The PDK used here is ASAP7 with modified .lib files: the timing, capacitance and power values were changed, while the .lef, .gds and wire RC files are unchanged. All results below are for the modified .lib, and differ from what the original PDK gives.

--- config.mk ---
export PLATFORM = asap7
export DESIGN_NAME = reg_query_responder
export DESIGN_NICKNAME = d
export VERILOG_FILES = /design/src/rtl/reg_query_responder.sv
export SDC_FILE = /design/constraint.sdc
export NUM_CORES = 2
export LEC_CHECK = 0
export BC_NLDM_LIB_FILES = /design/modified/asap7sc7p5t_AO_RVT_FF_nldm_211120.lib /design/modified/asap7sc7p5t_INVBUF_RVT_FF_nldm_220122.lib /design/modified/asap7sc7p5t_OA_RVT_FF_nldm_211120.lib /design/modified/asap7sc7p5t_SIMPLE_RVT_FF_nldm_211120.lib /design/modified/asap7sc7p5t_SEQ_RVT_FF_nldm_220123.lib
export BUFFER_PORTS_ARGS = -buffer_cell BUFx4_ASAP7_75t_R
export CAP_MARGIN = 25
export CORE_ASPECT_RATIO = 0.9
export CORE_MARGIN = 1.5
export CORE_UTILIZATION = 37
export CORNER = BC
export CTS_BUF_LIST = BUFx4_ASAP7_75t_R
export CTS_CLUSTER_DIAMETER = 30
export DETAILED_ROUTE_END_ITERATION = 10
export SLEW_MARGIN = 40
export SYNTH_ARGS = -nofsm -noshare
export SYNTH_HDL_FRONTEND = slang
export SYNTH_SLANG_ARGS = --single-unit
--- constraint.sdc ---
# times in ps, capacitances in fF
create_clock -name clk -period 300 [get_ports clk]
set_input_delay 0 -clock clk [delete_from_list [all_inputs] [get_ports clk]]
set_output_delay 0 -clock clk [all_outputs]
set_load 1 [all_outputs]
--- src/rtl/reg_query_responder.sv ---
// reg_query_responder
// Register-file side of the register-query protocol. Holds the value, busy flag
// and producer tag for every architectural register. Source lookups return a
// response one cycle later, and rename requests take ownership of a destination.
// Busy entries are retired by CDB writebacks and cleared in bulk by flush.
// Register 0 is hardwired to zero and is never busy.

module reg_query_responder #(
  parameter int XLEN      = 32,
  parameter int REG_COUNT = 32,
  parameter int TAG_WIDTH = 6,
  localparam int AW       = $clog2(REG_COUNT)
) (
  input  logic                 clk,
  input  logic                 reset_n,
  input  logic                 query_valid,
  input  logic [AW-1:0]        src1_addr,
  input  logic [AW-1:0]        src2_addr,
  input  logic [AW-1:0]        dst_addr,
  input  logic                 rename,
  input  logic [TAG_WIDTH-1:0] dst_tag,
  input  logic                 cdb_valid,
  input  logic [TAG_WIDTH-1:0] cdb_tag,
  input  logic [AW-1:0]        cdb_addr,
  input  logic [XLEN-1:0]      cdb_data,
  input  logic                 flush,
  output logic                 out_valid,
  output logic [XLEN-1:0]      src1_data,
  output logic [XLEN-1:0]      src2_data,
  output logic [TAG_WIDTH-1:0] src1_tag,
  output logic [TAG_WIDTH-1:0] src2_tag,
  output logic                 src1_ready,
  output logic                 src2_ready,
  output logic [1:0]           rename_status
);

  localparam logic [1:0] RS_NONE     = 2'b00;
  localparam logic [1:0] RS_RENAMED  = 2'b01;
  localparam logic [1:0] RS_REJECTED = 2'b10;

  // Architectural state
  logic [XLEN-1:0]      value_q [REG_COUNT];
  logic [XLEN-1:0]      value_d [REG_COUNT];
  logic [TAG_WIDTH-1:0] tag_q   [REG_COUNT];
  logic [TAG_WIDTH-1:0] tag_d   [REG_COUNT];
  logic [REG_COUNT-1:0] busy_q;
  logic [REG_COUNT-1:0] busy_d;

  // Registered response
  logic                 out_valid_q,     out_valid_d;
  logic [XLEN-1:0]      src1_data_q,     src1_data_d;
  logic [XLEN-1:0]      src2_data_q,     src2_data_d;
  logic [TAG_WIDTH-1:0] src1_tag_q,      src1_tag_d;
  logic [TAG_WIDTH-1:0] src2_tag_q,      src2_tag_d;
  logic                 src1_ready_q,    src1_ready_d;
  logic                 src2_ready_q,    src2_ready_d;
  logic [1:0]           rename_status_q, rename_status_d;

  // Per-source lookup results (index 0 = src1, 1 = src2)
  logic [AW-1:0]        lk_addr  [2];
  logic                 lk_ready [2];
  logic [XLEN-1:0]      lk_data  [2];
  logic [TAG_WIDTH-1:0] lk_tag   [2];

  logic resp_valid;
  logic rename_req;
  logic rename_ok;
  logic cdb_hit;

  assign resp_valid = query_valid & ~flush;
  assign rename_req = query_valid & rename;
  assign rename_ok  = rename_req & (dst_addr != '0) & ~flush;
  // A CDB result retires its register only if that register is still owned by
  // the broadcasting tag; stale tags and x0 fall out because x0 is never busy.
  assign cdb_hit    = cdb_valid & (cdb_addr != '0) & busy_q[cdb_addr] &
                      (tag_q[cdb_addr] == cdb_tag);

  // Source lookup against pre-rename state, with same-cycle CDB bypass
  always_comb begin
    lk_addr[0] = src1_addr;
    lk_addr[1] = src2_addr;
    for (int s = 0; s < 2; s++) begin
      lk_ready[s] = 1'b0;
      lk_data[s]  = '0;
      lk_tag[s]   = '0;
      if (!busy_q[lk_addr[s]]) begin
        lk_ready[s] = 1'b1;
        lk_data[s]  = value_q[lk_addr[s]];
      end else if (cdb_valid && (cdb_addr == lk_addr[s]) &&
                   (cdb_tag == tag_q[lk_addr[s]])) begin
        lk_ready[s] = 1'b1;
        lk_data[s]  = cdb_data;
      end else begin
        lk_tag[s]   = tag_q[lk_addr[s]];
      end
    end
  end

  // Next response; outputs are zeroed whenever no response is produced
  always_comb begin
    out_valid_d  = resp_valid;
    src1_ready_d = 1'b0;
    src1_data_d  = '0;
    src1_tag_d   = '0;
    src2_ready_d = 1'b0;
    src2_data_d  = '0;
    src2_tag_d   = '0;
    if (resp_valid) begin
      src1_ready_d = lk_ready[0];
      src1_data_d  = lk_data[0];
      src1_tag_d   = lk_tag[0];
      src2_ready_d = lk_ready[1];
      src2_data_d  = lk_data[1];
      src2_tag_d   = lk_tag[1];
    end
    if (!rename_req) begin
      rename_status_d = RS_NONE;
    end else if (rename_ok) begin
      rename_status_d = RS_RENAMED;
    end else begin
      rename_status_d = RS_REJECTED;
    end
  end

  // Next register-file state: CDB retire, then rename (wins on busy/tag), then flush
  always_comb begin
    value_d = value_q;
    tag_d   = tag_q;
    busy_d  = busy_q;
    if (cdb_hit) begin
      value_d[cdb_addr] = cdb_data;
      busy_d[cdb_addr]  = 1'b0;
    end
    if (rename_ok) begin
      busy_d[dst_addr] = 1'b1;
      tag_d[dst_addr]  = dst_tag;
    end
    if (flush) begin
      busy_d = '0;
    end
  end

  // Register-file state flops
  always_ff @(posedge clk or negedge reset_n) begin
    if (!reset_n) begin
      for (int r = 0; r < REG_COUNT; r++) begin
        value_q[r] <= '0;
        tag_q[r]   <= '0;
      end
      busy_q <= '0;
    end else begin
      value_q <= value_d;
      tag_q   <= tag_d;
      busy_q  <= busy_d;
    end
  end

  // Response flops
  always_ff @(posedge clk or negedge reset_n) begin
    if (!reset_n) begin
      out_valid_q     <= 1'b0;
      src1_ready_q    <= 1'b0;
      src1_data_q     <= '0;
      src1_tag_q      <= '0;
      src2_ready_q    <= 1'b0;
      src2_data_q     <= '0;
      src2_tag_q      <= '0;
      rename_status_q <= RS_NONE;
    end else begin
      out_valid_q     <= out_valid_d;
      src1_ready_q    <= src1_ready_d;
      src1_data_q     <= src1_data_d;
      src1_tag_q      <= src1_tag_d;
      src2_ready_q    <= src2_ready_d;
      src2_data_q     <= src2_data_d;
      src2_tag_q      <= src2_tag_d;
      rename_status_q <= rename_status_d;
    end
  end

  assign out_valid     = out_valid_q;
  assign src1_ready    = src1_ready_q;
  assign src1_data     = src1_data_q;
  assign src1_tag      = src1_tag_q;
  assign src2_ready    = src2_ready_q;
  assign src2_data     = src2_data_q;
  assign src2_tag      = src2_tag_q;
  assign rename_status = rename_status_q;

endmodule

--- asap7_excerpts/config.mk ---
# Some lines of asap7/config.mk
# A value set with ?= is a default, which the design's own settings replace.
export DONT_USE_CELLS          = *x1p*_ASAP7* *xp*_ASAP7*
export DONT_USE_CELLS          += SDF* ICG*
export PLACE_DENSITY ?= 0.60
export MIN_ROUTING_LAYER       ?= M2
export MIN_CLK_ROUTING_LAYER   ?= M4
export MAX_ROUTING_LAYER       ?= M7
--- asap7_excerpts/tech.lef ---
# Some lines of asap7/lef/asap7_tech_1x_201209.lef
LAYER M1
  TYPE ROUTING ;
  DIRECTION VERTICAL ;
  PITCH 0.036 ;
  WIDTH 0.018 ;
END M1
LAYER M2
  TYPE ROUTING ;
  DIRECTION HORIZONTAL ;
  WIDTH 0.018 ;
  PITCH 0.045 0.036 ;
END M2
LAYER M3
  TYPE ROUTING ;
  DIRECTION VERTICAL ;
  PITCH 0.036 ;
  WIDTH 0.018 ;
END M3
LAYER M4
  TYPE ROUTING ;
  DIRECTION HORIZONTAL ;
  PITCH 0.048 ;
  WIDTH 0.024 ;
END M4
LAYER M5
  TYPE ROUTING ;
  DIRECTION VERTICAL ;
  PITCH 0.048 ;
  WIDTH 0.024 ;
END M5
LAYER M6
  TYPE ROUTING ;
  DIRECTION HORIZONTAL ;
  PITCH 0.064 ;
  WIDTH 0.032 ;
END M6
LAYER M7
  TYPE ROUTING ;
  DIRECTION VERTICAL ;
  PITCH 0.064 ;
  WIDTH 0.032 ;
  TYPE ROUTING ;
  DIRECTION VERTICAL ;
END M7
# Some lines of asap7/lef/asap7sc7p5t_28_R_1x_220121a.lef
SITE asap7sc7p5t
  CLASS CORE ;
  SIZE 0.054 BY 0.270 ;
END asap7sc7p5t
--- asap7_excerpts/setRC.tcl ---
# Some lines of asap7/setRC.tcl
# kohm/um and fF/um, for estimates until the routed wires are extracted.
set_layer_rc -layer M2 -resistance 4.62311E-02 -capacitance 1.84542E-01
set_layer_rc -layer M3 -resistance 3.63251E-02 -capacitance 1.53955E-01
set_layer_rc -layer M4 -resistance 2.03083E-02 -capacitance 1.89434E-01
set_layer_rc -layer M5 -resistance 1.93005E-02 -capacitance 1.71593E-01
set_layer_rc -layer M6 -resistance 1.18619E-02 -capacitance 1.76146E-01
set_layer_rc -layer M7 -resistance 1.25311E-02 -capacitance 1.47030E-01
set_wire_rc -signal -resistance 3.23151E-02 -capacitance 1.73323E-01
set_wire_rc -clock -resistance 5.13971E-02 -capacitance 1.44549E-01
--- asap7_excerpts/modified/cells.lib ---
/* Modified .lib (not the original ASAP7 values) */
/* An excerpt, not the whole library; the values are the modified ones that the flow read. Cells:
   for some kinds of gate, the type with the most instances after synthesis. Some cells of the worst
   setup path after synthesis are included. Some of that path's arcs have their delay table, with
   only the index points near the path's slews and loads. Of an arc's conditions, only those that
   set its delay on the path are kept. Further tables are examples, with their first few index
   points only. All files have the units and conditions of the first. Other cells, attributes and
   tables are omitted. */
/* /design/modified/asap7sc7p5t_AO_RVT_FF_nldm_211120.lib (modified) */
library (asap7sc7p5t_AO_RVT_FF_nldm_211120) {
  delay_model : table_lookup;
  capacitive_load_unit (1,ff);
  leakage_power_unit : "1pW";
  time_unit : "1ps";
  voltage_unit : "1V";
  nom_voltage : 0.77;
  lu_table_template (delay_template_7x7_x1) {
    variable_1 : input_net_transition;
    variable_2 : total_output_net_capacitance;
  }
  cell (AO211x2_ASAP7_75t_R) {
    area : 0.23328;
    pin (Y) {
      direction : output;
      function : "(A1 * A2) + (B) + (C)";
      timing () {
        related_pin : "B";
        timing_sense : positive_unate;
        timing_type : combinational;
        when : "(A1 * !A2 * !C)";
        cell_fall (delay_template_7x7_x1) {
          index_1 ("5, 10, 20");
          index_2 ("1.44, 2.88, 5.76");
          values ( \
            "17.4364, 20.0103, 24.2586", \
            "18.6132, 21.1725, 25.4299", \
            "20.8736, 23.4324, 27.6846" \
          );
        }
      }
    }
    pin (A1) {
      direction : input;
      capacitance : 0.949088;
    }
    pin (A2) {
      direction : input;
      capacitance : 0.89935;
    }
    pin (B) {
      direction : input;
      capacitance : 0.858595;
    }
    pin (C) {
      direction : input;
      capacitance : 0.896862;
    }
  }
  cell (AO21x1_ASAP7_75t_R) {
    area : 0.08748;
    leakage_power () {
      value : 54.13;
    }
    pin (Y) {
      direction : output;
      function : "(A1 * A2) + (B)";
    }
    pin (A1) {
      direction : input;
      capacitance : 0.589008;
    }
    pin (A2) {
      direction : input;
      capacitance : 0.602464;
    }
    pin (B) {
      direction : input;
      capacitance : 0.60274;
    }
  }
}
/* /design/modified/asap7sc7p5t_INVBUF_RVT_FF_nldm_220122.lib (modified) */
library (asap7sc7p5t_INVBUF_RVT_FF_nldm_211120) {
  lu_table_template (delay_template_7x7_x1) {
    variable_1 : input_net_transition;
    variable_2 : total_output_net_capacitance;
  }
  cell (BUFx2_ASAP7_75t_R) {
    area : 0.0729;
    leakage_power () {
      value : 89.588;
    }
    pin (Y) {
      direction : output;
      function : "A";
    }
    pin (A) {
      direction : input;
      capacitance : 0.427011;
    }
  }
  cell (BUFx3_ASAP7_75t_R) {
    area : 0.08748;
    pin (Y) {
      direction : output;
      function : "A";
      timing () {
        related_pin : "A";
        timing_sense : positive_unate;
        timing_type : combinational;
        cell_fall (delay_template_7x7_x1) {
          index_1 ("5, 10, 20");
          index_2 ("1.44, 2.88, 5.76, 11.52");
          values ( \
            "10.7143, 12.1314, 14.5218, 18.7438", \
            "12.1345, 13.5527, 15.9372, 20.1608", \
            "14.8487, 16.2635, 18.6525, 22.8874" \
          );
        }
      }
    }
    pin (A) {
      direction : input;
      capacitance : 0.5132;
    }
  }
  cell (INVx1_ASAP7_75t_R) {
    area : 0.04374;
    leakage_power () {
      value : 31.6377;
    }
    pin (Y) {
      direction : output;
      function : "!A";
      timing () {
        related_pin : "A";
        timing_sense : negative_unate;
        timing_type : combinational;
        cell_rise (delay_template_7x7_x1) {
          index_1 ("5, 10");
          index_2 ("0.72, 1.44, 2.88");
          values ( \
            "2.88291, 3.9791, 6.12562", \
            "3.70332, 4.91255, 7.04939" \
          );
        }
      }
    }
    pin (A) {
      direction : input;
      capacitance : 0.60167;
    }
  }
}
/* /design/modified/asap7sc7p5t_OA_RVT_FF_nldm_211120.lib (modified) */
library (asap7sc7p5t_OA_RVT_FF_nldm_211120) {
  lu_table_template (delay_template_7x7_x1) {
    variable_1 : input_net_transition;
    variable_2 : total_output_net_capacitance;
  }
  power_lut_template (power_template_7x7_x1) {
    variable_1 : input_transition_time;
    variable_2 : total_output_net_capacitance;
  }
  cell (OA211x2_ASAP7_75t_R) {
    area : 0.11664;
    leakage_power () {
      value : 115.364;
    }
    pin (Y) {
      direction : output;
      function : "(A1 * B * C) + (A2 * B * C)";
      internal_power () {
        related_pin : "C";
        when : "(!A1 * A2 * B)";
        rise_power (power_template_7x7_x1) {
          index_1 ("5, 10");
          index_2 ("1.44, 2.88");
          values ( \
            "0.171728, 0.176218", \
            "0.170136, 0.174473" \
          );
        }
      }
    }
    pin (A1) {
      direction : input;
      capacitance : 0.449168;
    }
    pin (A2) {
      direction : input;
      capacitance : 0.473448;
    }
    pin (B) {
      direction : input;
      capacitance : 0.362724;
    }
    pin (C) {
      direction : input;
      capacitance : 0.371227;
    }
  }
  cell (OA21x2_ASAP7_75t_R) {
    area : 0.10206;
    pin (Y) {
      direction : output;
      function : "(A1 * B) + (A2 * B)";
      timing () {
        related_pin : "A2";
        timing_sense : positive_unate;
        timing_type : combinational;
        cell_fall (delay_template_7x7_x1) {
          index_1 ("5, 10");
          index_2 ("1.44, 2.88");
          values ( \
            "14.5261, 16.6632", \
            "15.7276, 17.8208" \
          );
        }
      }
    }
    pin (A1) {
      direction : input;
      capacitance : 0.513236;
    }
    pin (A2) {
      direction : input;
      capacitance : 0.538247;
    }
    pin (B) {
      direction : input;
      capacitance : 0.528146;
    }
  }
}
/* /design/modified/asap7sc7p5t_SIMPLE_RVT_FF_nldm_211120.lib (modified) */
library (asap7sc7p5t_SIMPLE_RVT_FF_nldm_250407) {
  lu_table_template (delay_template_7x7) {
    variable_1 : input_net_transition;
    variable_2 : total_output_net_capacitance;
  }
  power_lut_template (power_template_7x7) {
    variable_1 : input_transition_time;
    variable_2 : total_output_net_capacitance;
  }
  cell (AND3x1_ASAP7_75t_R) {
    area : 0.08748;
    cell_leakage_power : 42.5583;
    leakage_power () {
      value : 42.5583;
    }
    pin (Y) {
      direction : output;
      function : "(A * B * C)";
      timing () {
        related_pin : "A";
        timing_sense : positive_unate;
        timing_type : combinational;
        cell_rise (delay_template_7x7) {
          index_1 ("5, 10, 20");
          index_2 ("0.72, 1.44");
          values ( \
            "11.2241, 13.0483", \
            "12.1189, 13.9329", \
            "13.8926, 15.7162" \
          );
        }
      }
    }
    pin (A) {
      direction : input;
      capacitance : 0.54879;
    }
    pin (B) {
      direction : input;
      capacitance : 0.514455;
    }
    pin (C) {
      direction : input;
      capacitance : 0.54215;
    }
  }
  cell (NAND2x1_ASAP7_75t_R) {
    area : 0.08748;
    cell_leakage_power : 45.2741;
    leakage_power () {
      value : 45.2741;
    }
    pin (Y) {
      direction : output;
      function : "(!A) + (!B)";
      timing () {
        related_pin : "B";
        timing_sense : negative_unate;
        timing_type : combinational;
        cell_rise (delay_template_7x7) {
          index_1 ("5, 10");
          index_2 ("0.72, 1.44");
          values ( \
            "3.98695, 5.31974", \
            "4.99448, 6.34649" \
          );
        }
      }
      internal_power () {
        related_pin : "B";
        rise_power (power_template_7x7) {
          index_1 ("5, 10, 20");
          index_2 ("0.72, 1.44");
          values ( \
            "0.246042, 0.269004", \
            "0.224405, 0.244327", \
            "0.216756, 0.228674" \
          );
        }
      }
    }
    pin (A) {
      direction : input;
      capacitance : 0.917133;
    }
    pin (B) {
      direction : input;
      capacitance : 0.918467;
    }
  }
  cell (NOR2x1_ASAP7_75t_R) {
    area : 0.08748;
    cell_leakage_power : 24.3126;
    leakage_power () {
      value : 24.3126;
    }
    pin (Y) {
      direction : output;
      function : "(!A * !B)";
      timing () {
        related_pin : "A";
        timing_sense : negative_unate;
        timing_type : combinational;
        cell_fall (delay_template_7x7) {
          index_1 ("10, 20, 40");
          index_2 ("0.72, 1.44");
          values ( \
            "8.72883, 10.5849", \
            "11.0916, 13.4444", \
            "14.2774, 17.3737" \
          );
        }
      }
    }
    pin (A) {
      direction : input;
      capacitance : 0.795291;
    }
    pin (B) {
      direction : input;
      capacitance : 0.806059;
    }
  }
  cell (OR3x1_ASAP7_75t_R) {
    area : 0.08748;
    cell_leakage_power : 34.9472;
    leakage_power () {
      value : 34.9472;
    }
    pin (Y) {
      direction : output;
      function : "(A) + (B) + (C)";
    }
    pin (A) {
      direction : input;
      capacitance : 0.529493;
    }
    pin (B) {
      direction : input;
      capacitance : 0.496681;
    }
    pin (C) {
      direction : input;
      capacitance : 0.523477;
    }
  }
  cell (OR5x1_ASAP7_75t_R) {
    area : 0.11664;
    pin (Y) {
      direction : output;
      function : "(A) + (B) + (C) + (D) + (E)";
      timing () {
        related_pin : "E";
        timing_sense : positive_unate;
        timing_type : combinational;
        cell_fall (delay_template_7x7) {
          index_1 ("5, 10");
          index_2 ("1.44, 2.88");
          values ( \
            "21.8505, 25.0961", \
            "22.372, 25.6244" \
          );
        }
      }
    }
    pin (A) {
      direction : input;
      capacitance : 0.459545;
    }
    pin (B) {
      direction : input;
      capacitance : 0.423207;
    }
    pin (C) {
      direction : input;
      capacitance : 0.421584;
    }
    pin (D) {
      direction : input;
      capacitance : 0.421913;
    }
    pin (E) {
      direction : input;
      capacitance : 0.454936;
    }
  }
  cell (TIEHIx1_ASAP7_75t_R) {
    area : 0.04374;
    cell_leakage_power : 0.570798;
    leakage_power () {
      value : 0.570798;
    }
    pin (H) {
      direction : output;
      function : "1";
    }
  }
  cell (XNOR2x2_ASAP7_75t_R) {
    area : 0.16038;
    cell_leakage_power : 146.647;
    leakage_power () {
      value : 146.647;
    }
    pin (Y) {
      direction : output;
      function : "(A * B) + (!A * !B)";
      timing () {
        related_pin : "A";
        timing_sense : non_unate;
        timing_type : combinational;
        cell_rise (delay_template_7x7) {
          index_1 ("5, 10, 20");
          index_2 ("1.44, 2.88, 5.76");
          values ( \
            "19.6985, 21.8526, 25.7198", \
            "20.7962, 22.9553, 26.8187", \
            "22.7173, 24.8737, 28.747" \
          );
        }
      }
    }
    pin (A) {
      direction : input;
      capacitance : 0.963194;
    }
    pin (B) {
      direction : input;
      capacitance : 0.902763;
    }
  }
}
/* /design/modified/asap7sc7p5t_SEQ_RVT_FF_nldm_220123.lib (modified) */
library (asap7sc7p5t_SEQ_RVT_FF_nldm_220123) {
  lu_table_template (delay_template_7x7) {
    variable_1 : input_net_transition;
    variable_2 : total_output_net_capacitance;
  }
  power_lut_template (passive_power_template_7x1) {
    variable_1 : input_transition_time;
  }
  cell (DFFASRHQNx1_ASAP7_75t_R) {
    area : 0.37908;
    leakage_power () {
      value : 116.309;
    }
    pin (QN) {
      direction : output;
      function : "IQN";
      timing () {
        related_pin : "CLK";
        timing_sense : non_unate;
        timing_type : rising_edge;
        cell_rise (delay_template_7x7) {
          index_1 ("5, 10");
          index_2 ("1.44, 2.88, 5.76");
          values ( \
            "27.1188, 31.0246, 37.5089", \
            "28.1407, 32.0484, 38.5313" \
          );
        }
      }
    }
    pin (CLK) {
      direction : input;
      capacitance : 0.362269;
      internal_power () {
        when : "(!D * !RESETN * !SETN * !QN)";
        rise_power (passive_power_template_7x1) {
          index_1 ("5, 10");
          values ( \
            "0.3345, 0.32966" \
          );
        }
      }
    }
    pin (D) {
      direction : input;
      capacitance : 0.448869;
    }
    pin (RESETN) {
      direction : input;
      capacitance : 0.578094;
    }
    pin (SETN) {
      direction : input;
      capacitance : 0.838411;
    }
    ff (IQN,IQNN) {
      clear : "!SETN";
      clocked_on : "CLK";
      next_state : "!D";
      preset : "!RESETN";
    }
  }
}
# results with the modified .lib
### Word level (Yosys, flattened, before mapping)

Index checks and enable logic that the tools add are counted.

| storage, ports and cells | value |
|---|---|
| bits of input ports | 70 |
| output and inout bits | 81 |
| register bits after elaboration | 1,329 |
| word-level logic and storage cells | 169 |

| cells by class | value |
|---|---|
| eq/ne operators | 5 |
| mux-type cells | 54 |
| order comparisons | 12 |
| bitwise logic cells | 15 |
| reduce and logical (&&, ||, !) cells | 10 |

Operators by type and width:

| kind | count |
|---|---|
| $bwmux W1024 | 1 |
| $mux W32 | 14 |
| $bmux W32 S5 | 2 |
| $bwmux W192 | 1 |
| $demux W32 S5 | 1 |
| $bmux W6 S5 | 3 |
| $mux W6 | 13 |
| $and A32 B32 Y32 | 1 |
| $not A32 Y32 | 1 |
| $or A32 B32 Y32 | 1 |
| $demux W6 S5 | 1 |
| $ge A6 B6 Y1 const B | 4 |
| $lt A5 B6 Y1 const B | 4 |
| $not A5 Y6 | 4 |
| $eq A6 B6 Y1 | 3 |
| $bmux W1 S5 | 3 |
| $lt A6 B1 Y1 const B | 2 |
| $mux W1 | 11 |
| $demux W1 S5 | 2 |
| $eq A5 B5 Y1 | 2 |
| $ge A5 B1 Y1 const B | 2 |
| $reduce_bool A5 Y1 | 2 |
| $logic_and A1 B1 Y1 | 8 |
| $and A1 B1 Y1 | 7 |
| 2 further kinds | 3 |

### Depth between registers and ports, before layout

| logic depth | value |
|---|---|
| depth after elaboration | 10 |
| depth in mapped cells | 16 |
| depth with buffers taken out | 9 |

### Worst setup path after synthesis

OpenSTA, ideal clock, no wires.

| path | value |
|---|---|
| path type | reg2reg |
| start | register tag_q[116] in the netlist's numbering |
| end | register value_q[557] in the netlist's numbering |
| slack | 56.0 ps |
| stages on the path, launching flop included | 14 |
| data arrival time | 234.2 ps |
| period minus slack after synthesis | 244.0 ps |
| setup time | 9.7 ps |
| cells stage by stage | DFFASRHQNx1 > NOR2x1 > AO21x1 > AO222x2 > OR5x1 > OA21x2 > AO211x2 > BUFx3 > BUFx3 > OR5x1 > BUFx6f > BUFx6f > NAND2x1 > OA21x2 |

| between the ends | value |
|---|---|
| cells in the longest elaborated chain, start to end | 5 |

Ends and longest elaborated chain:

| what | line | text |
|---|---|---|
| start: declaration | 44 | `logic [TAG_WIDTH-1:0] tag_q [REG_COUNT];` |
| start signal: assignment | 153 | `tag_q <= tag_d;` |
| $bmux W6 S5 | 76 | `(tag_q[cdb_addr] == cdb_tag);` |
| $mux W6 (not written as such) (2 in a row) | 76 |  |
| $eq A6 B6 Y1 | 76 |  |
| $and A1 B1 Y1 | 75 | `assign cdb_hit = cdb_valid & (cdb_addr != '0) & busy_q[cdb_addr] &` |
| end signal: assignment | 152 | `value_q <= value_d;` |
| end: declaration | 42 | `logic [XLEN-1:0] value_q [REG_COUNT];` |

No other way between the ends. The select of a mux whose other input is x is not followed.
A chain may end at the register's enable or synchronous reset.

### Worst setup path after layout

| path | value |
|---|---|
| start | register tag_q[70] in the netlist's numbering |
| end | register value_q[379] in the netlist's numbering |

The elaborated chain is that of the path after synthesis.

### The excerpt's cells in the synthesized netlist

Instances and area:

| cell type | count | area (µm²) |
|---|---|---|
| NAND2x1 | 1,964 | 171.811 |
| DFFASRHQNx1 | 1,291 | 489.392 |
| OA211x2 | 1,073 | 125.155 |
| OA21x2 | 1,000 | 102.060 |
| BUFx2 | 793 | 57.810 |
| INVx1 | 740 | 32.368 |
| AO21x1 | 673 | 58.874 |
| OR3x1 | 510 | 44.615 |
| NOR2x1 | 402 | 35.167 |
| AND3x1 | 214 | 18.721 |
| BUFx3 | 100 | 8.748 |
| OR5x1 | 36 | 4.199 |
| XNOR2x2 | 12 | 1.925 |
| AO211x2 | 4 | 0.933 |
| TIEHIx1 | 1 | 0.044 |
| other types (31) | 728 | 87.436 |
| all cells | 9,541 | 1,239.256 |

### Worst setup path after synthesis, arc by arc

OpenSTA, ideal clock, no wires.

| launch | value |
|---|---|
| path type | reg2reg |
| clock arrival at the launching flip-flop | 0.0 ps |

Arc by arc:

| cell type | pins | edge in and out | input slew (ps) | fanout | load capacitance (fF) | cell delay (ps) |
|---|---|---|---|---|---|---|
| DFFASRHQNx1 | CLK to QN | rise to rise | 0.0 | 3 | 2.14 | 28.0 |
| NOR2x1 | A to Y | rise to fall | 15.3 | 1 | 0.60 | 9.6 |
| AO21x1 | B to Y | fall to fall | 9.9 | 1 | 0.58 | 16.1 |
| AO222x2 | B1 to Y | fall to fall | 6.7 | 1 | 0.45 | 28.6 |
| OR5x1 | E to Y | fall to fall | 8.9 | 2 | 1.53 | 22.5 |
| OA21x2 | A2 to Y | fall to fall | 9.9 | 2 | 1.78 | 16.2 |
| AO211x2 | B to Y | fall to fall | 7.7 | 3 | 1.36 | 17.9 |
| BUFx3 | A to Y | fall to fall | 7.9 | 10 | 4.31 | 14.1 |
| BUFx3 | A to Y | fall to fall | 9.2 | 10 | 4.22 | 14.4 |
| OR5x1 | C to Y | fall to fall | 9.1 | 2 | 1.41 | 21.1 |
| BUFx6f | A to Y | fall to fall | 9.6 | 10 | 7.78 | 13.9 |
| BUFx6f | A to Y | fall to fall | 8.8 | 10 | 9.18 | 14.3 |
| NAND2x1 | B to Y | fall to rise | 9.9 | 1 | 0.53 | 4.6 |
| OA21x2 | B to Y | rise to rise | 7.1 | 1 | 0.45 | 12.8 |

| at the end point | value |
|---|---|
| data arrival time | 234.2 ps |
| data required time | 290.3 ps |
| slack | 56.0 ps |

# results with the modified .lib
==> flow_metrics.env <==
export IMPL_status="finished, violations left"
export IMPL_violations="negative setup slack"
export IMPL_syn_avg_cell_area_um2=0.130
export IMPL_htree_levels=4
export IMPL_tightest_slew_ps=193
export IMPL_firstDrtPassIters=8
export IMPL_post_route_cell_area_mm2=0.00138
export IMPL_relSlewSlack_pct=39.8
export IMPL_wirelength_mm=43.1
export IMPL_clockBufferDepth=4
export IMPL_cp_buffers_inverters=6
export IMPL_cts_sinks=1291
export IMPL_cts_root_buffer="BUFx4"
export IMPL_async_reset_ff_share_pct=100
export IMPL_hp_class="input pin to asynchronous set/reset pin"
export IMPL_crit_family="simple AND/OR/NAND/NOR gates"
export IMPL_tritoncts="built"
export IMPL_io_pins=151
export IMPL_dieHeight_um=57.9
export IMPL_viasPerCell=8.86
export IMPL_fin_crit_ps=305
export IMPL_grt_start_max_net_pins=119
export IMPL_rows=202
export IMPL_fill_cells=16400
export IMPL_setup_slack_ps=-4.66
export IMPL_synth_comb_area_leader="compound AO/OA/AOI/OAI gates"
export IMPL_syn_area_mm2=0.00124
export IMPL_yosysUniqueCellTypes=46
export IMPL_crit_type="flop to flop"
export IMPL_fin_nets=11300
export IMPL_die_area_mm2=0.00371
export IMPL_r2r_start="tag_q[70]"
export IMPL_drv_slew=0
export IMPL_p_sw_uw=3840
export IMPL_drt_initial_drc_count=3128
export IMPL_io_buffers=150
export IMPL_first_global_vias=89400
export IMPL_diodes=0
export IMPL_crit_fanout=14
export IMPL_power_density_mw_per_mm2=9150
export IMPL_drive_gt1_share_pct=33.3
export IMPL_worst_setup_path_start_kind="flop"
export IMPL_end_kind="flop"
export IMPL_setup_viol=4
export IMPL_cpPeakStageDelay_ps=33
export IMPL_placed_area_mm2=0.00130
export IMPL_setup_tns_final_ps=-5.36
export IMPL_numCtsBuffers=249
export IMPL_final_common_cell="NAND2x1"
export IMPL_synth_compound_area_share_pct=26.4
export IMPL_power_frac_seq_pct=45.6
export IMPL_hold_violations=0
export IMPL_cp_slowest_cell="DFFASRHQNx1"
export IMPL_switching_share_pct=30.3
export IMPL_clk_latency_ps=100
export IMPL_finalPower_uw=12700
export IMPL_initial_utilization_pct=37.3
export IMPL_synth_ff_type="DFFASRHQNx1"
export IMPL_path_clk_slew_ps=10
export IMPL_core_area_mm2=0.00333
export IMPL_finClkSkew_ps=9.54
export IMPL_ys_ff_latch=1291
export IMPL_cp_data_required_time_ps=387
export IMPL_wire_per_inst_um=3.57
export IMPL_num_vias=107000
export IMPL_ir_drop_mv=3.74
export IMPL_period_share_pct=102
export IMPL_synth_fa_ha_area_share_pct=0
export IMPL_track_usage_pct=13.3
export IMPL_route_detailed_drc=0
export IMPL_synth_xor_area_share_pct=0.181
export IMPL_fmax_mhz=3280
export IMPL_synth_seq_area_share_pct=39.5
export IMPL_syn2layout_area_growth_pct=11.6
export IMPL_leakagePower_uw=0.673
export IMPL_p_int_uw=8820
export IMPL_cap_violations=0
export IMPL_startpoint="tag_q[70]"
export IMPL_ys_warn_count=1
export IMPL_crit_chain="NOR2x1, AO21x1, AO32x1, OR5x1, OR4x1, BUFx2, AND2x4, BUFx2, OR5x1, BUFx2, BUFx6f, NAND2x1, BUFx2, OA21x2, BUFx2"
export IMPL_dp_hpwl_mm=26.8
export IMPL_pwr_share_comb_pct=20.3
export IMPL_worstPathArrival_ps=392
export IMPL_holdWs_ps=6.94
export IMPL_power_frac_clock_pct=34.0
export IMPL_gp_congestion=0.634
export IMPL_synth_simple_area_share_pct=24.9
export IMPL_grt_setup_unrepaired="no"
export IMPL_grt_overflow_total=0
export IMPL_die_w_um=64.0
export IMPL_drt_antenna_violating_nets=0
export IMPL_synth_cells=9541
export IMPL_final_cell_mix="NAND2x1 (1964), DFFASRHQNx1 (1291), TIEHIx1 (1291)"
export IMPL_crit_top_cell="BUFx2"
export IMPL_grt_first_pass_wirelength_mm=59.8
path summary, 6_finish.rpt:
check / slack (ps) / endpoint / depth (start not counted)
worst max register to register: -5 / value_q[379] / 15
worst min-delay path: 7 / value_q[557] / 9
worst min register to register: 32 / value_q[426] / 2
max in group asynchronous: 144 / value_q[352] / 10
worst max-delay path: -5 / value_q[379] / 15
min in group clk: 11 / value_q[301] / 7
state kept, by name, indices dropped and copies added (netlist names):
| signal | flops |
|---|---|
| src2_data | 32 |
| src1_data | 32 |
| busy_q | 32 |
| value_q | 992 |
| out_valid | 1 |
| src2_tag | 6 |
| rename_status | 2 |
| src1_tag | 6 |
| tag_q | 186 |
| src2_ready | 1 |
| src1_ready | 1 |
what timing repair did:
item                                     CTS  global route
gates resized for setup                    0             0
endpoints found under the hold margin   2582             0
hold buffers                             562             0
endpoints found under the setup margin     0            15
setup buffers                              0             0
power by group through the flow:
| stage | clock network (µW) | logic, µW | registers (µW) |
|---|---|---|---|
| 3_3_place_gp | 0 | 2350 | 5880 |
| 4_1_cts | 4290 | 2500 | 5770 |
| 6_report | 4310 | 2570 | 5780 |
| 5_1_grt | 4570 | 2650 | 5780 |
| 2_1_floorplan | 0 | 1820 | 5840 |
| 3_5_place_dp | 0 | 2360 | 5880 |
worst min-delay path, stage by stage:
cell and delay, ps:
BUFx2 8, BUFx2 10, BUFx2 10, BUFx2 10
BUFx2 10, BUFx12 13, BUFx2 10, BUFx2 24
BUFx2 22
Yosys cell counts, types with 17 or more instances:
master | instances | share of area (%)
AND3x1 | 214 | 1.5
NAND2x1 | 1964 | 14
AOI211x1 | 24 | 0.34
NOR2x1 | 402 | 2.8
DFFASRHQNx1 | 1291 | 39
OAI21x1 | 88 | 0.83
OR2x2 | 26 | 0.18
BUFx6f | 66 | 0.78
BUFx4f | 19 | 0.18
BUFx3 | 100 | 0.71
AO32x1 | 37 | 0.35
AO221x1 | 80 | 0.94
OR4x1 | 17 | 0.14
OR5x1 | 36 | 0.34
BUFx2 | 793 | 4.7
AND2x2 | 130 | 0.92
AOI22x1 | 19 | 0.22
AO21x1 | 673 | 4.8
OA21x2 | 1000 | 8.2
INVx1 | 740 | 2.6
AND4x1 | 146 | 1.2
OA211x2 | 1073 | 10
OR3x1 | 510 | 3.6
final cells by class:
type	instances	area, µm²	area share [%]
Multi-Input combinational cell	6525	638	46.1
Sequential cell	1291	489	35.4
Timing Repair Buffer	1164	109	7.88
Tie cell	1291	56.5	4.08
Clock buffer	359	36.6	2.65
Inverter	741	32.5	2.35
Tap cell	608	17.7	1.28
Clock inverter	82	3.95	0.286
through the flow:
step	cells	util [%]	setup slack [ps]
6_report	12100	41.6	-4.66
4_1_cts	12100	41.6	3.86
2_1_floorplan	10800	-	56.0
3_5_place_dp	11100	39.1	10.8
5_1_grt	12100	41.6	0.410
3_3_place_gp	11100	39.1	10.1
per-layer routing:
layer	vias up	routed length, µm	GRT usage (%)
M7	-	15	0.0415
M6	6	53	0.0839
M5	44	1570	2.98
M4	1202	7360	5.32
M3	10800	19800	25.7
M2	59900	14400	31.4
M1	34900	-	-
cells by family after synthesis:
family                    Yosys count
AOI/OAI and AO/OA                3043
xor gates and xnor gates           14
buffers and inverters            1724
DFF                              1291
other                               1
and+or+nand+nor                  3468
Note: power is estimated with default switching activity, not from simulation.
